### src/rtl/video_timing_pattern_gen.sv
// video_timing_pattern_gen
//   Pixel-clock video timing generator with a selectable test-pattern source.
//   It produces DVI/HDMI-style hs/vs/de/rgb for any resolution described by
//   the porch, sync and active parameters. It also produces pixel coordinates
//   and frame/line strobes. Each axis runs back porch, active, front porch,
//   then sync.
//
// Ports
//   clk_pixel   in   1    pixel clock
//   rst         in   1    asynchronous reset, active-high
//   enable      in   1    run; low holds the counters at 0 (e.g. pll_locked)
//   mode        in   3    0 solid, 1 wipe, 2 colour bars, 3 checker,
//                         4 gradient, 5-7 black
//   rgb_hs      out  1    horizontal sync, H_POLAR when asserted
//   rgb_vs      out  1    vertical sync, V_POLAR when asserted
//   rgb_de      out  1    data enable
//   rgb_data    out  24   {r,g,b}; 0 whenever rgb_de is low
//   pix_x       out  CW   active x coordinate, valid when rgb_de
//   pix_y       out  CW   active y coordinate, valid when rgb_de
//   frame_start out  1    pulse on the first output cycle of each frame
//   line_start  out  1    pulse on the first output cycle of each line
module video_timing_pattern_gen #(
  parameter int          H_BPORCH   = 220,
  parameter int          H_ACTIVE   = 1280,
  parameter int          H_FPORCH   = 110,
  parameter int          H_SYNC     = 40,
  parameter logic        H_POLAR    = 1'b1,
  parameter int          V_BPORCH   = 20,
  parameter int          V_ACTIVE   = 720,
  parameter int          V_FPORCH   = 5,
  parameter int          V_SYNC     = 5,
  parameter logic        V_POLAR    = 1'b1,
  parameter int          CW         = 12,
  parameter int          WIPE_STEP  = 720,
  parameter int          CHECK_LOG2 = 5,
  parameter logic [23:0] FG_RGB     = 24'h00BBBB
) (
  input  logic          clk_pixel,
  input  logic          rst,
  input  logic          enable,
  input  logic [2:0]    mode,
  output logic          rgb_hs,
  output logic          rgb_vs,
  output logic          rgb_de,
  output logic [23:0]   rgb_data,
  output logic [CW-1:0] pix_x,
  output logic [CW-1:0] pix_y,
  output logic          frame_start,
  output logic          line_start
);

  localparam logic [CW-1:0] H_ACT_BEG = CW'(H_BPORCH);
  localparam logic [CW-1:0] H_ACT_END = CW'(H_BPORCH + H_ACTIVE);
  localparam logic [CW-1:0] H_SYN_BEG = CW'(H_BPORCH + H_ACTIVE + H_FPORCH);
  localparam logic [CW-1:0] H_LAST    = CW'(H_BPORCH + H_ACTIVE + H_FPORCH + H_SYNC - 1);
  localparam logic [CW-1:0] V_ACT_BEG = CW'(V_BPORCH);
  localparam logic [CW-1:0] V_ACT_END = CW'(V_BPORCH + V_ACTIVE);
  localparam logic [CW-1:0] V_SYN_BEG = CW'(V_BPORCH + V_ACTIVE + V_FPORCH);
  localparam logic [CW-1:0] V_LAST    = CW'(V_BPORCH + V_ACTIVE + V_FPORCH + V_SYNC - 1);
  localparam logic [CW-1:0] BAR_LAST  = CW'(H_ACTIVE / 8 - 1);
  localparam logic [23:0]   WIPE_LAST = 24'(H_ACTIVE * V_ACTIVE - 1);
  localparam logic [23:0]   WIPE_INC  = 24'(WIPE_STEP);
  localparam logic [23:0]   WHITE     = 24'hFFFFFF;

  logic [CW-1:0] cnt_h;
  logic [CW-1:0] cnt_v;
  logic          run;
  logic [2:0]    mode_q;
  logic [23:0]   wipe_pos;
  logic [23:0]   de_cnt;
  logic [CW-1:0] bar_cnt;
  logic [2:0]    bar_idx;

  logic          active;
  logic          h_sync;
  logic          v_sync;
  logic          at_origin;
  logic          at_line;
  logic [2:0]    mode_eff;
  logic [CW-1:0] px;
  logic [CW-1:0] py;
  logic [23:0]   bar_rgb;
  logic [23:0]   pattern;

  // Decode of the current counter state. 'run' qualifies the strobes, so a
  // held (disabled) generator sitting at (0,0) does not fire them every cycle.
  // At the origin the live mode input is used because mode_q only picks it
  // up on this same edge.
  always_comb begin
    active    = (cnt_h >= H_ACT_BEG) && (cnt_h < H_ACT_END) &&
                (cnt_v >= V_ACT_BEG) && (cnt_v < V_ACT_END);
    h_sync    = (cnt_h >= H_SYN_BEG);
    v_sync    = (cnt_v >= V_SYN_BEG);
    at_line   = run && (cnt_h == '0);
    at_origin = at_line && (cnt_v == '0);
    mode_eff  = at_origin ? mode : mode_q;
    px        = cnt_h - H_ACT_BEG;
    py        = cnt_v - V_ACT_BEG;
  end

  // Raster counters. On the first enabled edge after reset or a hold, the
  // counters stay at (0,0) and only 'run' rises. This ensures the origin is
  // presented once with run high, which is what fires frame_start on restart.
  always_ff @(posedge clk_pixel or posedge rst) begin
    if (rst) begin
      cnt_h <= '0;
      cnt_v <= '0;
      run   <= 1'b0;
    end else if (!enable) begin
      cnt_h <= '0;
      cnt_v <= '0;
      run   <= 1'b0;
    end else if (!run) begin
      run <= 1'b1;
    end else if (cnt_h == H_LAST) begin
      cnt_h <= '0;
      cnt_v <= (cnt_v == V_LAST) ? '0 : cnt_v + CW'(1);
    end else begin
      cnt_h <= cnt_h + CW'(1);
    end
  end

  // Per-frame state, updated only at the origin: the pattern selection and
  // the wipe boundary. The wipe boundary advances regardless of mode.
  always_ff @(posedge clk_pixel or posedge rst) begin
    if (rst) begin
      mode_q   <= 3'd0;
      wipe_pos <= '0;
    end else if (at_origin) begin
      mode_q   <= mode;
      wipe_pos <= (wipe_pos >= WIPE_LAST) ? '0 : wipe_pos + WIPE_INC;
    end
  end

  // Running pixel index and colour-bar position. These avoid a multiplier
  // and a divider. de_cnt counts active pixels already emitted this frame, so
  // it equals y*H_ACTIVE+x for the current pixel. bar_cnt/bar_idx walk the
  // eight bars across each active line and fall back to 0 in blanking.
  always_ff @(posedge clk_pixel or posedge rst) begin
    if (rst) begin
      de_cnt  <= '0;
      bar_cnt <= '0;
      bar_idx <= 3'd0;
    end else if (!enable || !run) begin
      de_cnt  <= '0;
      bar_cnt <= '0;
      bar_idx <= 3'd0;
    end else begin
      if (v_sync) begin
        de_cnt <= '0;
      end else if (active) begin
        de_cnt <= de_cnt + 24'd1;
      end
      if (!active) begin
        bar_cnt <= '0;
        bar_idx <= 3'd0;
      end else if (bar_cnt == BAR_LAST) begin
        bar_cnt <= '0;
        bar_idx <= bar_idx + 3'd1;
      end else begin
        bar_cnt <= bar_cnt + CW'(1);
      end
    end
  end

  // Colour of the current bar, left to right.
  always_comb begin
    bar_rgb = 24'h000000;
    case (bar_idx)
      3'd0:    bar_rgb = 24'hFFFFFF;
      3'd1:    bar_rgb = 24'hFFFF00;
      3'd2:    bar_rgb = 24'h00FFFF;
      3'd3:    bar_rgb = 24'h00FF00;
      3'd4:    bar_rgb = 24'hFF00FF;
      3'd5:    bar_rgb = 24'hFF0000;
      3'd6:    bar_rgb = 24'h0000FF;
      default: bar_rgb = 24'h000000;
    endcase
  end

  // Pattern mux for the current pixel; blanking is applied at the register.
  always_comb begin
    pattern = 24'h000000;
    case (mode_eff)
      3'd0:    pattern = FG_RGB;
      3'd1:    pattern = (de_cnt < wipe_pos) ? WHITE : FG_RGB;
      3'd2:    pattern = bar_rgb;
      3'd3:    pattern = (px[CHECK_LOG2] ^ py[CHECK_LOG2]) ? WHITE : 24'h000000;
      3'd4:    pattern = {px[7:0], py[7:0], 8'h80};
      default: pattern = 24'h000000;
    endcase
  end

  // Output register. Every output is taken from the same counter state, so
  // all outputs lag the counters by exactly one clock and stay aligned.
  always_ff @(posedge clk_pixel or posedge rst) begin
    if (rst) begin
      rgb_hs      <= ~H_POLAR;
      rgb_vs      <= ~V_POLAR;
      rgb_de      <= 1'b0;
      rgb_data    <= '0;
      pix_x       <= '0;
      pix_y       <= '0;
      frame_start <= 1'b0;
      line_start  <= 1'b0;
    end else begin
      rgb_hs      <= h_sync ? H_POLAR : ~H_POLAR;
      rgb_vs      <= v_sync ? V_POLAR : ~V_POLAR;
      rgb_de      <= active;
      rgb_data    <= active ? pattern : 24'h000000;
      pix_x       <= px;
      pix_y       <= py;
      frame_start <= at_origin;
      line_start  <= at_line;
    end
  end

endmodule

### config.mk
export PLATFORM = asap7
export DESIGN_NAME = video_timing_pattern_gen
export DESIGN_NICKNAME = d
export VERILOG_FILES = /design/src/rtl/video_timing_pattern_gen.sv
export SDC_FILE = /design/constraint.sdc
export NUM_CORES = 1
export LEC_CHECK = 0
export ABC_CLOCK_PERIOD_IN_PS = 700
export BUFFER_PORTS_ARGS = -buffer_cell BUFx3_ASAP7_75t_R
export CORE_MARGIN = 1
export CORE_UTILIZATION = 55
export CORNER = WC
export DETAILED_ROUTE_END_ITERATION = 6
export PLACE_DENSITY_LB_ADDON = 0.3
export SYNTH_ARGS = -nofsm -noshare
export SYNTH_HDL_FRONTEND = slang
export SYNTH_SLANG_ARGS = --single-unit
### constraint.sdc
# times in ps, capacitances in fF
create_clock -name clk_pixel -period 700 [get_ports clk_pixel]
set_clock_uncertainty 20 [all_clocks]
set_input_delay 105 -clock clk_pixel [delete_from_list [all_inputs] [get_ports clk_pixel]]
set_output_delay 105 -clock clk_pixel [all_outputs]
set_load 1 [all_outputs]
Word-level counts from Yosys, hierarchy flattened

Cells that the tools add are included.

Output and inout port bits: 53
Input bits: 6
Register bits after elaboration: 144

Reductions and logical operators: 14
Bitwise operators: 1
Equal/unequal tests: 16
$add $sub $neg: 8
$lt $le $gt $ge: 8
Multiplexer cells: 26

Operator list:

| cell                                                                 | number |
|---|---|
| two-way mux 24 bit                                                   | 7 |
| case mux 24 bit (7 select lines)                                     | 1 |
| two-way mux 12 bit                                                   | 10 |
| case mux 24 bit (5 select lines)                                     | 1 |
| adder 12 x 1 -> 12 bit (second input constant)                       | 3 |
| adder 24 x 1 -> 24 bit (second input constant)                       | 1 |
| adder 24 x 10 -> 24 bit (second input constant)                      | 1 |
| greater-or-equal comparator 24 x 20 -> 1 bit (second input constant) | 1 |
| zero test 12 bit                                                     | 2 |
| less-than comparator 24 bit                                          | 1 |
| == test 12 x 10 -> 1 bit (second input constant)                     | 1 |
| == test 12 x 11 -> 1 bit (second input constant)                     | 1 |
| == test 12 x 8 -> 1 bit (second input constant)                      | 1 |
| == test 3 x 2 -> 1 bit (second input constant)                       | 4 |
| == test 3 bit (second input constant)                                | 4 |
| greater-or-equal comparator 12 x 10 -> 1 bit (second input constant) | 1 |
| greater-or-equal comparator 12 x 11 -> 1 bit (second input constant) | 1 |
| greater-or-equal comparator 12 x 5 -> 1 bit (second input constant)  | 1 |
| greater-or-equal comparator 12 x 8 -> 1 bit (second input constant)  | 1 |
| less-than comparator 12 x 10 -> 1 bit (second input constant)        | 1 |
| less-than comparator 12 x 11 -> 1 bit (second input constant)        | 1 |
| two-way mux 3 bit                                                    | 4 |
| subtractor 12 x 5 -> 12 bit (second input constant)                  | 1 |
| subtractor 12 x 8 -> 12 bit (second input constant)                  | 1 |
| other kinds (12)                                                     | 22 |

Longest topological paths before layout

Gate-level depths: netlist of run 1.

Depth after elaboration: 7
Depth in mapped cells: 12
Depth with buffers taken out: 8

Worst setup path before layout of run 1

Ideal clock, no wire load.

Kind: register to register
Start point: register cnt_h[2]
End point: register de_cnt[15]
Path buffers: 4
Data required time: 647.0 ps
Setup time: 33.0 ps
Arrival: 569.8 ps
Setup slack: 77.3 ps
Clock period less this slack: 622.7 ps
Stages on the path, launching flop included: 12
Cells stage by stage: DFFASRHQNx1 -> BUFx6f -> OR3x1 -> BUFx3 -> AO211x2 -> AO32x1 -> OR3x1 -> BUFx6f -> OR5x1 -> OAI21x1 -> OA211x2 -> BUFx3

Cells in the longest elaborated chain, start to end: 5
Elaborated cells on any way between the ends: 6
Classes of those cells: order compare: 2; reduce/logical: 4

Ends and longest elaborated chain:

| item                                                                                                        | RTL line | RTL |
|---|---|---|
| start, declared                                                                                             | 65       | `logic [CW-1:0] cnt_h;` |
| start signal, assigned                                                                                      | 119      | `cnt_h <= cnt_h + CW'(1);` |
| greater-or-equal comparator 12 x 8 -> 1 bit / less-than comparator 12 x 11 -> 1 bit (equally long branches) | 90       | `active = (cnt_h >= H_ACT_BEG) && (cnt_h < H_ACT_END) &&` |
| logical AND 1 bit * (2 in a row)                                                                            | 90       |  |
| logical AND 1 bit *                                                                                         | 91       | `(cnt_v >= V_ACT_BEG) && (cnt_v < V_ACT_END);` |
| nonzero test 3 bit (no source line) *                                                                       | n/a      |  |
| end signal, assigned                                                                                        | 152      | `de_cnt <= de_cnt + 24'd1;` |
| end, declared                                                                                               | 70       | `logic [23:0] de_cnt;` |

Mark *: on every way between the ends. The rest lies on a longest branch, timed or not.
A chain may end at the register's enable or synchronous reset.

Worst setup path after layout of run 1

Start point: register cnt_v[7]
End point: register de_cnt[8]

Cells in the longest elaborated chain, start to end: 4
Elaborated cells on any way between the ends: 8
Classes of those cells: order compare: 3; mux: 2; reduce/logical: 3

Ends and longest elaborated chain:

| item                                        | RTL line | RTL |
|---|---|---|
| start, declared                             | 66       | `logic [CW-1:0] cnt_v;` |
| start signal, assigned                      | 117      | `cnt_v <= (cnt_v == V_LAST) ? '0 : cnt_v + CW'(1);` |
| greater-or-equal comparator 12 x 5 -> 1 bit | 91       |  |
| logical AND 1 bit                           | 90       |  |
| logical AND 1 bit *                         | 91       |  |
| named net active                            | 74       | `logic active;` |
| nonzero test 3 bit (no source line) *       | n/a      |  |

Mark *: on every way through the listed nets, which the timed path passes. The rest lies on a longest branch.

==> impl_metrics.tcl, run 1 <==
set metrics [dict create \
    status "completed" \
    synth_comb_area_leader "simple AND/OR/NAND/NOR gates" \
    slew_viol_final 0 \
    syn_inst 695 \
    yosysSeqAreaShare_pct 48.0 \
    hold_violations 0 \
    start_kind "register" \
    rrSetupSlack_ps 63 \
    p_total_uw 386 \
    clk_pin_slew_ps 23 \
    synth-simple-area-share_pct 21.9 \
    p_leak_nw 1390 \
    vdd_drop_max_mv 1.37 \
    setup_violations 0 \
    ys_async_sr_fraction_pct 100 \
    grt_remaining_overflow 0 \
    rsz0062_at_grt "false" \
    cp_max_fo 12 \
    first_iter_violations 160 \
    timing.final.crit_share_pct 91.0 \
    fin_area_um2 120 \
    endpoint_kind "register" \
    cts_buffer_depth 2 \
    synth_fa_ha_area_share_pct 0.507 \
    grt_max_degree 83 \
    portBuffers 58 \
    synth_area_leaders "DFFASRHQNx1, AND3x1, XOR2x2" \
    cts_made_buffers 17 \
    yosysMostFrequentCell "DFFASRHQNx1" \
    areaGrowthSynthToFinish_pct 16.1 \
    post_dp_cell_area_um2 115 \
    diodes 0 \
    ctsRootBufferMaster "BUFx4" \
    synthDominantCellAreaShare_pct 48.0 \
    placeableCoreArea_um2 184 \
    worstPathRequired_ps 770 \
    wl_um 1770 \
    vias_per_cell 6.84 \
    ys_ff_latch 131 \
    num_vias 6740 \
    fmax_mhz 1570 \
    remaining_drc_errors 0 \
    syn_avg_cell_area_um2 0.149 \
    detail-route-antenna-nets 0 \
    start_util_pct 56.1 \
    dpl.hpwl_um 1320 \
    fin_nets 879 \
    worstMarginPinSlew_ps 250 \
    max-slew-margin-rel_pct 22.0 \
    finalSetupTns_ps 0 \
    cts_sinks 131 \
    synth-main-ff-cell "DFFASRHQNx1" \
    hp-class "input pin to register" \
    worstPathArrival_ps 707 \
    cts_tree "done" \
    synth_compound_area_share_pct 14.0 \
    ys_warn_count 1 \
    path_class "register to register" \
    grt_pass1_wl_um 2950 \
    grt_pass1_vias 6097 \
    die_area_um2 247 \
    drt-pass1-iter-count 4 \
    synth.cell_area_um2 103 \
    yosys.area.top_type "DFFASRHQNx1" \
    ys_types 38 \
    rows 50 \
    min_period_ps 637 \
    pre_cts_ws_ps 75.3 \
    worstSkewPairLatency_ps 125 \
    dieWidth_um 15.7 \
    final_util_pct 65.1 \
    io_pins 59 \
    drive_gt1_share_pct 31.8 \
    fp.dieH_um 15.7 \
    wire_per_inst_um 1.80 \
    synth-xor-area-share_pct 7.91 \
    p_per_area_nw_per_um2 3220 \
    cts-htree-levels 4 \
    gp_congestion 0.579 \
    track_usage_pct 9.07 \
    worst_slack_ps 63.2 \
    postCtsSetupBuffers 0 \
    cap_violations 0 \
    synth_common_cells "DFFASRHQNx1, INVx1, AND3x1, AND2x2, BUFx2" \
]
[metal layers]
metal / routed length, um / GRT usage [%]
M2: 675 / 21.6
M3: 888 / 18.1
M4: 172 / 2.63
M5: 35 / 2.27
M6: 0 / 0
M7: 0 / 0
[cell usage in the layout, fill, tap and decap left out, drive strengths merged, types with 5 or more instances in the layout]
cell / synthesis / routed
DFFASRHQN: 131 / 131
TIEHI: 1 / 131
INV: 97 / 108
BUF: 45 / 94
AND3: 58 / 58
AND2: 47 / 47
OR3: 32 / 32
NAND2: 32 / 32
OAI21: 29 / 29
AO21: 28 / 28
XOR2: 26 / 26
OA21: 25 / 25
OR4: 25 / 25
XNOR2: 25 / 25
OR2: 19 / 19
AND4: 10 / 10
OA211: 9 / 9
NOR2: 8 / 8
OR5: 6 / 6
AO31: 6 / 6
AND5: 5 / 5
[worst paths after layout]
kind | cells past startpoint | from | endpoint
min in group asynchronous | 2 | rst | wipe_pos[15]
max in group asynchronous | 3 | rst | de_cnt[8]
min | 2 | enable | run
max reg2reg | 8 | cnt_v[7] | de_cnt[8]
max | 8 | cnt_v[7] | de_cnt[8]
min reg2reg | 1 | de_cnt[21] | de_cnt[21]
[cell families after synthesis]
group,count (synthesis)
AND/OR/NAND/NOR,245
buffers and inverters,142
flip-flops,131
AO/OA/AOI/OAI,121
XOR/XNOR,51
adder cells (fa/ha/maj),4
other,1
[state kept, by name, summed over array words and instances (netlist names)]
signal,cells
de_cnt,24
wipe_pos,16
rgb_hs,1
rgb_data,19
pix_y,12
bar_cnt,12
rgb_vs,1
run,1
pix_x,12
cnt_v,12
mode_q,3
frame_start,1
line_start,1
rgb_de,1
cnt_h,12
bar_idx,3
[report_power, final]
| part | switching [mW] | total (mW) | internal [mW] |
|---|---|---|---|
| sequential | 0.0133 | 0.138 | 0.124 |
| combinational | 0.0362 | 0.0720 | 0.0347 |
| clock | 0.0761 | 0.177 | 0.100 |
| total | 0.126 | 0.386 | 0.259 |
[repair_timing]
action | in CTS | in global routing
hold buffers | 1 | 0
resized for setup | 0 | 0
hold endpoints to repair | 1 | 0
[worst max-delay path: stages (launching register included)]
cell	delay (ps)
DFFASRHQNx1	116
AND3x1	74
AND4x1	68
AO32x1	42
OR3x1	55
INVx4	31
NAND2x1	93
XNOR2x2	69
AND2x2	29
[metrics by stage]
stage,std cells,hold WS (ps)
global route,986,0.336
finish,986,4.82
CTS,986,4.00
global placement,953,71.5
detailed placement,953,73.7
floorplan,825,52.1
[final cells by class]
type	count	area, um2
fill	893	64.3
timing repair buffer	74	6.27
tap	100	2.92
tie	131	5.73
clock inverter	12	1.36
clock buffer	20	3.98
multi-input combinational	421	45.9
sequential	131	49.7
inverter	97	4.39
Power figures use the tool's default switching activity.
==> inputs of run 2 (changes only) <==
--- a/config.mk
+++ b/config.mk
@@ -5,6 +5,7 @@
 export SDC_FILE = /design/constraint.sdc
 export NUM_CORES = 1
 export LEC_CHECK = 0
+export ABC_AREA = 1
 export ABC_CLOCK_PERIOD_IN_PS = 700
 export BUFFER_PORTS_ARGS = -buffer_cell BUFx3_ASAP7_75t_R
 export CORE_MARGIN = 1
==> run 2 against run 1 <==
  * First-iteration DRC count decreased by 1.9%
  * Count of clock-buffer cells in the layout decreased by 1
  * Flip-flop and latch count unchanged
  * Synthesized cell count increased by 28%
  * Cell count increased by 22%
  * Via count increased by 16%
  * Combinational power increased by 47%
  * Hold slack improved by 5.1 ps
  * Fmax decreased by 2.3%
  * Sequential power about the same
  * Critical path depth increased by 3
  * Register-to-register slack got worse by 15 ps
  * Critical path type unchanged
==> impl_metrics.tcl, run 2 <==
set metrics [dict create \
    drive_gt1_share_pct 21.4 \
    die_area_um2 284 \
    portBuffers 58 \
    remaining_drc_errors 0 \
    m2_length_um 794 \
    hp-class "input pin to asynchronous set/reset pin" \
    yosysMostFrequentCell "INVx1" \
    endpoint_kind "register" \
    cts_tree "done" \
    cts_buffer_depth 2 \
    timing.final.crit_share_pct 93.1 \
    fillers 1158 \
    max-slew-margin-rel_pct 28.3 \
    drt-pass1-iter-count 4 \
    ys_ff_latch 131 \
    first_iter_violations 157 \
    largest_register_ffs 24 \
    synth_area_leaders "DFFASRHQNx1, NAND2x1, XOR2x2" \
    wl_um 2130 \
    diodes 0 \
    vias_per_cell 6.53 \
    synth_compound_area_share_pct 14.0 \
    cts.repair.resized 0 \
    gp_congestion 0.567 \
    p_per_area_nw_per_um2 2970 \
    grt_max_degree 81 \
    syn_inst 893 \
    reg_top3 "de_cnt x24, rgb_data x19, wipe_pos x16" \
    fp.dieH_um 16.8 \
    clk_pin_slew_ps 23 \
    rsz0062_at_grt "false" \
    synth-simple-area-share_pct 28.1 \
    worstMarginPinSlew_ps 229 \
    cts-htree-levels 4 \
    route.m3.wl_um 1110 \
    synth.cell_area_um2 121 \
    mostFrequentLayoutCells "INVx1, DFFASRHQNx1, TIEHIx1, NAND2x1, NOR2x1" \
    crit_top_cell "NAND2x2" \
    slowest_stage "DFFASRHQNx1" \
    areaGrowthSynthToFinish_pct 14.1 \
    worstPathCellList "NAND2x2 -> NOR2x2 -> NAND3x2 -> INVx5 -> NAND2x2 -> OAI21x1 -> NAND2x2 -> NOR2x1 -> AOI21x1 -> BUFx2 -> AOI21x1" \
    min_period_ps 652 \
    p_leak_nw 1530 \
    slew_viol_final 0 \
    synth_comb_area_leader "simple AND/OR/NAND/NOR gates" \
    synth_common_cells "INVx1, DFFASRHQNx1, NAND2x1, NOR2x1, OAI21x1" \
    path_class "register to register" \
    yosys.area.top_type "DFFASRHQNx1" \
    worstPathArrival_ps 744 \
    io_pins 59 \
    ctsRootBufferMaster "BUFx4" \
    crit_buf_inv 2 \
    dpl.hpwl_um 1620 \
    largest_register "de_cnt" \
    synth-xor-area-share_pct 7.94 \
    ys_warn_count 1 \
    num_vias 7841 \
    fmax_mhz 1530 \
    placeableCoreArea_um2 216 \
    ys_types 38 \
    detail-route-antenna-nets 0 \
    cp_max_fo 11 \
    syn_avg_cell_area_um2 0.136 \
    cap_violations 0 \
    synth-main-ff-cell "DFFASRHQNx1" \
    fin_nets 1085 \
    grt_pass1_wl_um 3490 \
    vdd_drop_max_mv 2.26 \
    synth_fa_ha_area_share_pct 0.325 \
    worstSkewPairLatency_ps 127 \
    dr_wl_m4_um 180 \
    start_util_pct 56.2 \
    critPathMaxStageDelay_ps 127 \
    grt_remaining_overflow 0 \
    postCtsSetupBuffers 0 \
    worstPathRequired_ps 792 \
    pre_cts_ws_ps 60.4 \
    cts_hold_buf 2 \
    hold_violations 0 \
    dieWidth_um 16.8 \
    cts_sinks 131 \
    setup_violations 0 \
    yosysSeqAreaShare_pct 41.0 \
    track_usage_pct 9.50 \
    worst_slack_ps 48.1 \
    grt_pass1_vias 7285 \
    crit_family "simple AND/OR/NAND/NOR gates" \
    ys_async_sr_fraction_pct 100 \
    final_common_cell "INVx1" \
    status "completed" \
    synthDominantCellAreaShare_pct 41.0 \
    wire_per_inst_um 1.78 \
    cts_made_buffers 17 \
    start_kind "register" \
    finalSetupTns_ps 0 \
    rows 54 \
]
[run 2: cell families (layout without fill, tap and decap cells)]
group / count (synthesis) / count (layout)
AND/OR/NAND/NOR: 350 / 350
buffers and inverters: 194 / 263
AO/OA/AOI/OAI: 154 / 154
flip-flops: 131 / 131
XOR/XNOR: 60 / 60
adder cells (fa/ha/maj): 3 / 3
other: 1 / 131
[run 2: layout make-up]
cell class | count | area, um2 | share of cell area, %
inverters | 157 | 7.07 | 5.11
clock inverters | 13 | 1.66 | 1.20
repair buffers | 74 | 6.30 | 4.56
tie cells | 131 | 5.73 | 4.14
well taps | 108 | 3.15 | 2.28
clock buffers | 19 | 3.62 | 2.61
flip-flops and latches | 131 | 49.7 | 35.9
multi-input cells | 567 | 61.1 | 44.2
[run 2: final timing paths]
kind                       startpoint      endpoint  slack, ps  cells past startpoint
min reg2reg                 de_cnt[4]     de_cnt[4]         70                      1
min in group clk_pixel        mode[1]     mode_q[1]         23                      3
min                               rst    de_cnt[20]         10                      2
max in group asynchronous         rst     de_cnt[6]        457                      3
max                          cnt_v[2]  rgb_data[14]         48                     11
max reg2reg                  cnt_v[2]  rgb_data[14]         48                     11
[run 2: power by group]
part / internal, mW / switching [mW]
clock network: 0.0921 / 0.0764
registers: 0.124 / 0.0123
logic: 0.0394 / 0.0653
total: 0.255 / 0.154
[run 2: metal layers]
metal | share of wire (%) | vias up | track usage (%)
M7 | 0 | - | 0
M6 | 0 | 0 | 0
M5 | 2.1 | 0 | 2.21
M4 | 8.5 | 63 | 2.34
M3 | 52 | 392 | 19.8
M2 | 37 | 4347 | 22.0
M1 | - | 3039 | -
[run 2: per-stage QoR]
step	util [%]	hold WS [ps]	power, mW	std cells	area (um2)
2_1_floorplan	-	65.4	0.234	1023	127
3_3_place_gp	61.6	69.4	0.243	1166	133
3_5_place_dp	61.6	70.0	0.244	1166	133
4_1_cts	64.1	13.9	0.412	1200	138
5_1_grt	64.1	9.73	0.425	1200	138
6_report	64.1	9.89	0.411	1200	138
[run 2: worst reg2reg max path, stage by stage, from the launching register on]
cell         delay [ps]
DFFASRHQNx1         127
NAND2x2              60
NOR2x2               34
NAND3x2              56
INVx5                31
NAND2x2              44
OAI21x1              67
NAND2x2              52
NOR2x1               27
AOI21x1              21
BUFx2                67
AOI21x1              34
==> inputs of run 3 (changes only) <==
--- a/config.mk
+++ b/config.mk
@@ -13,6 +13,7 @@
 export CORNER = WC
 export DETAILED_ROUTE_END_ITERATION = 6
 export PLACE_DENSITY_LB_ADDON = 0.3
+export SETUP_SLACK_MARGIN = 50.0
 export SYNTH_ARGS = -nofsm -noshare
 export SYNTH_HDL_FRONTEND = slang
 export SYNTH_SLANG_ARGS = --single-unit
==> run 3 against run 2 <==
  * Clock power about the same
  * Via count increased by 0.50%
  * Hold slack got worse by 0.060 ps
  * Utilization increased by 0.14 points
  * Wire length about the same
  * Global-route usage unchanged
  * Die area unchanged
  * Sequential share of layout area decreased by 0.079 points
  * Critical endpoint unchanged
  * Flip-flop and latch count unchanged
==> impl_metrics.tcl, run 3 (synthesis results as in run 2) <==
set metrics [dict create \
    io_pins 59 \
    fp.dieH_um 16.8 \
    largest_register_ffs 24 \
    crit_start "cnt_v[7]" \
    areaGrowthSynthToFinish_pct 14.3 \
    reg_top3 "de_cnt x24, rgb_data x19, wipe_pos x16" \
    setup_violations 0 \
    reg2regPathDepth 11 \
    grt_pass1_wl_um 3490 \
    cts_tree "done" \
    grt_pass1_vias 7285 \
    pre_cts_ws_ps 60.4 \
    worstPathArrival_ps 719 \
    endpoint_kind "register" \
    rsz0062_at_grt "false" \
    place_inst 1166 \
    reg2reg_from "cnt_v[7]" \
    dr_wl_m4_um 195 \
    cts_buffer_depth 2 \
    fin_nets 1089 \
    hold-worst-slack_ps 9.83 \
    cp-endpoint "rgb_data[14]" \
    finalSetupTns_ps 0 \
    route.m3.wl_um 1110 \
    cap_violations 0 \
    hold_violations 0 \
    dpl.hpwl_um 1620 \
    fmax_mhz 1590 \
    cts_made_buffers 17 \
    start_util_pct 56.2 \
    path_class "register to register" \
    gp_congestion 0.567 \
    remaining_drc_errors 0 \
    slew_viol_final 0 \
    rrSetupSlack_ps 72 \
    ctsRootBufferMaster "BUFx4" \
    placeableCoreArea_um2 216 \
    drive_gt1_share_pct 21.7 \
    final_common_cell "INVx1" \
    r2r-end "rgb_data[14]" \
    cts_sinks 131 \
    wl_um 2130 \
    worstSkewPairLatency_ps 127 \
    diodes 0 \
    cts-htree-levels 4 \
    cp_max_fo 11 \
    mostFrequentLayoutCells "INVx1, DFFASRHQNx1, TIEHIx1, NAND2x1, NOR2x1" \
    vdd_drop_max_mv 2.26 \
    num_vias 7880 \
    first_iter_violations 145 \
    m2_length_um 782 \
    die_area_um2 284 \
    detail-route-antenna-nets 0 \
    fillers 1151 \
    dieWidth_um 16.8 \
    largest_register "de_cnt" \
    rows 54 \
    worstPathRequired_ps 792 \
    worst_slack_ps 72.3 \
    grt_remaining_overflow 0 \
    wire_per_inst_um 1.77 \
    grt_max_degree 81 \
    max-slew-margin-rel_pct 28.3 \
    start_kind "register" \
    drt-pass1-iter-count 4 \
    p_leak_nw 1540 \
    hp-class "input pin to asynchronous set/reset pin" \
    track_usage_pct 9.50 \
    min_period_ps 628 \
    timing.final.crit_share_pct 89.7 \
    vias_per_cell 6.54 \
    status "completed" \
    p_total_uw 412 \
    p_per_area_nw_per_um2 2970 \
    worstMarginPinSlew_ps 230 \
    stdcell_count 1204 \
    portBuffers 58 \
    clk_pin_slew_ps 23 \
]
==> run 3: cell type report <==
type / instances / area (um2) / area share [%]
Sequential cell: 131 / 49.7 / 35.8
Tie cell: 131 / 5.73 / 4.13
Clock inverter: 13 / 1.66 / 1.20
Inverter: 157 / 7.07 / 5.10
Multi-Input combinational cell: 567 / 61.1 / 44.1
Timing Repair Buffer: 78 / 6.60 / 4.77
Tap cell: 108 / 3.15 / 2.27
Clock buffer: 19 / 3.62 / 2.61
==> run 3: worst min path at each step <==
stage                       endpoint  slack [ps]  cells past startpoint
after floorplan            de_cnt[6]          65                      1
final                     de_cnt[20]          10                      2
after detailed placement   de_cnt[4]          70                      1
after global placement     de_cnt[6]          69                      1
after CTS                 de_cnt[20]          14                      2
after global routing      de_cnt[20]          10                      2
==> run 3: through the flow <==
| stage | util (%) | area, um2 |
|---|---|---|
| 3_3_place_gp | 61.6 | 133 |
| 2_1_floorplan | - | 127 |
| 3_5_place_dp | 61.6 | 133 |
| 4_1_cts | 64.1 | 138 |
| 6_report | 64.2 | 139 |
| 5_1_grt | 64.2 | 139 |
==> run 3: timing repair <==
action	CTS	global route
setup buffers	0	4
hold endpoints to repair	3	0
resized for setup	0	1
hold buffers	2	0
setup endpoints to repair	0	26
==> run 3: where the power goes <==
part,internal [mW],switching [mW]
Combinational,0.0398,0.0654
Sequential,0.124,0.0123
Clock,0.0921,0.0766
Total,0.256,0.154
==> run 3: worst max-delay path, cell delays in order, from the launching register on <==
cell         delay [ps]
DFFASRHQNx1         132
NAND2x1              52
NOR2x2               28
NAND3x2              56
INVx5                28
NAND2x2              45
OAI21x1              56
NAND2x1              44
NOR2x1               29
AOI21x1              21
BUFx2                67
AOI21x1              31
==> run 3: metal layers <==
| layer | global-route usage [%] | vias to the layer above | part of all wire (%) |
|---|---|---|---|
| M6 | 0 | 0 | 0 |
| M1 | - | 3047 | - |
| M7 | 0 | - | 0 |
| M2 | 22.0 | 4360 | 37 |
| M5 | 2.21 | 2 | 2.1 |
| M4 | 2.34 | 61 | 9.2 |
| M3 | 19.8 | 410 | 52 |
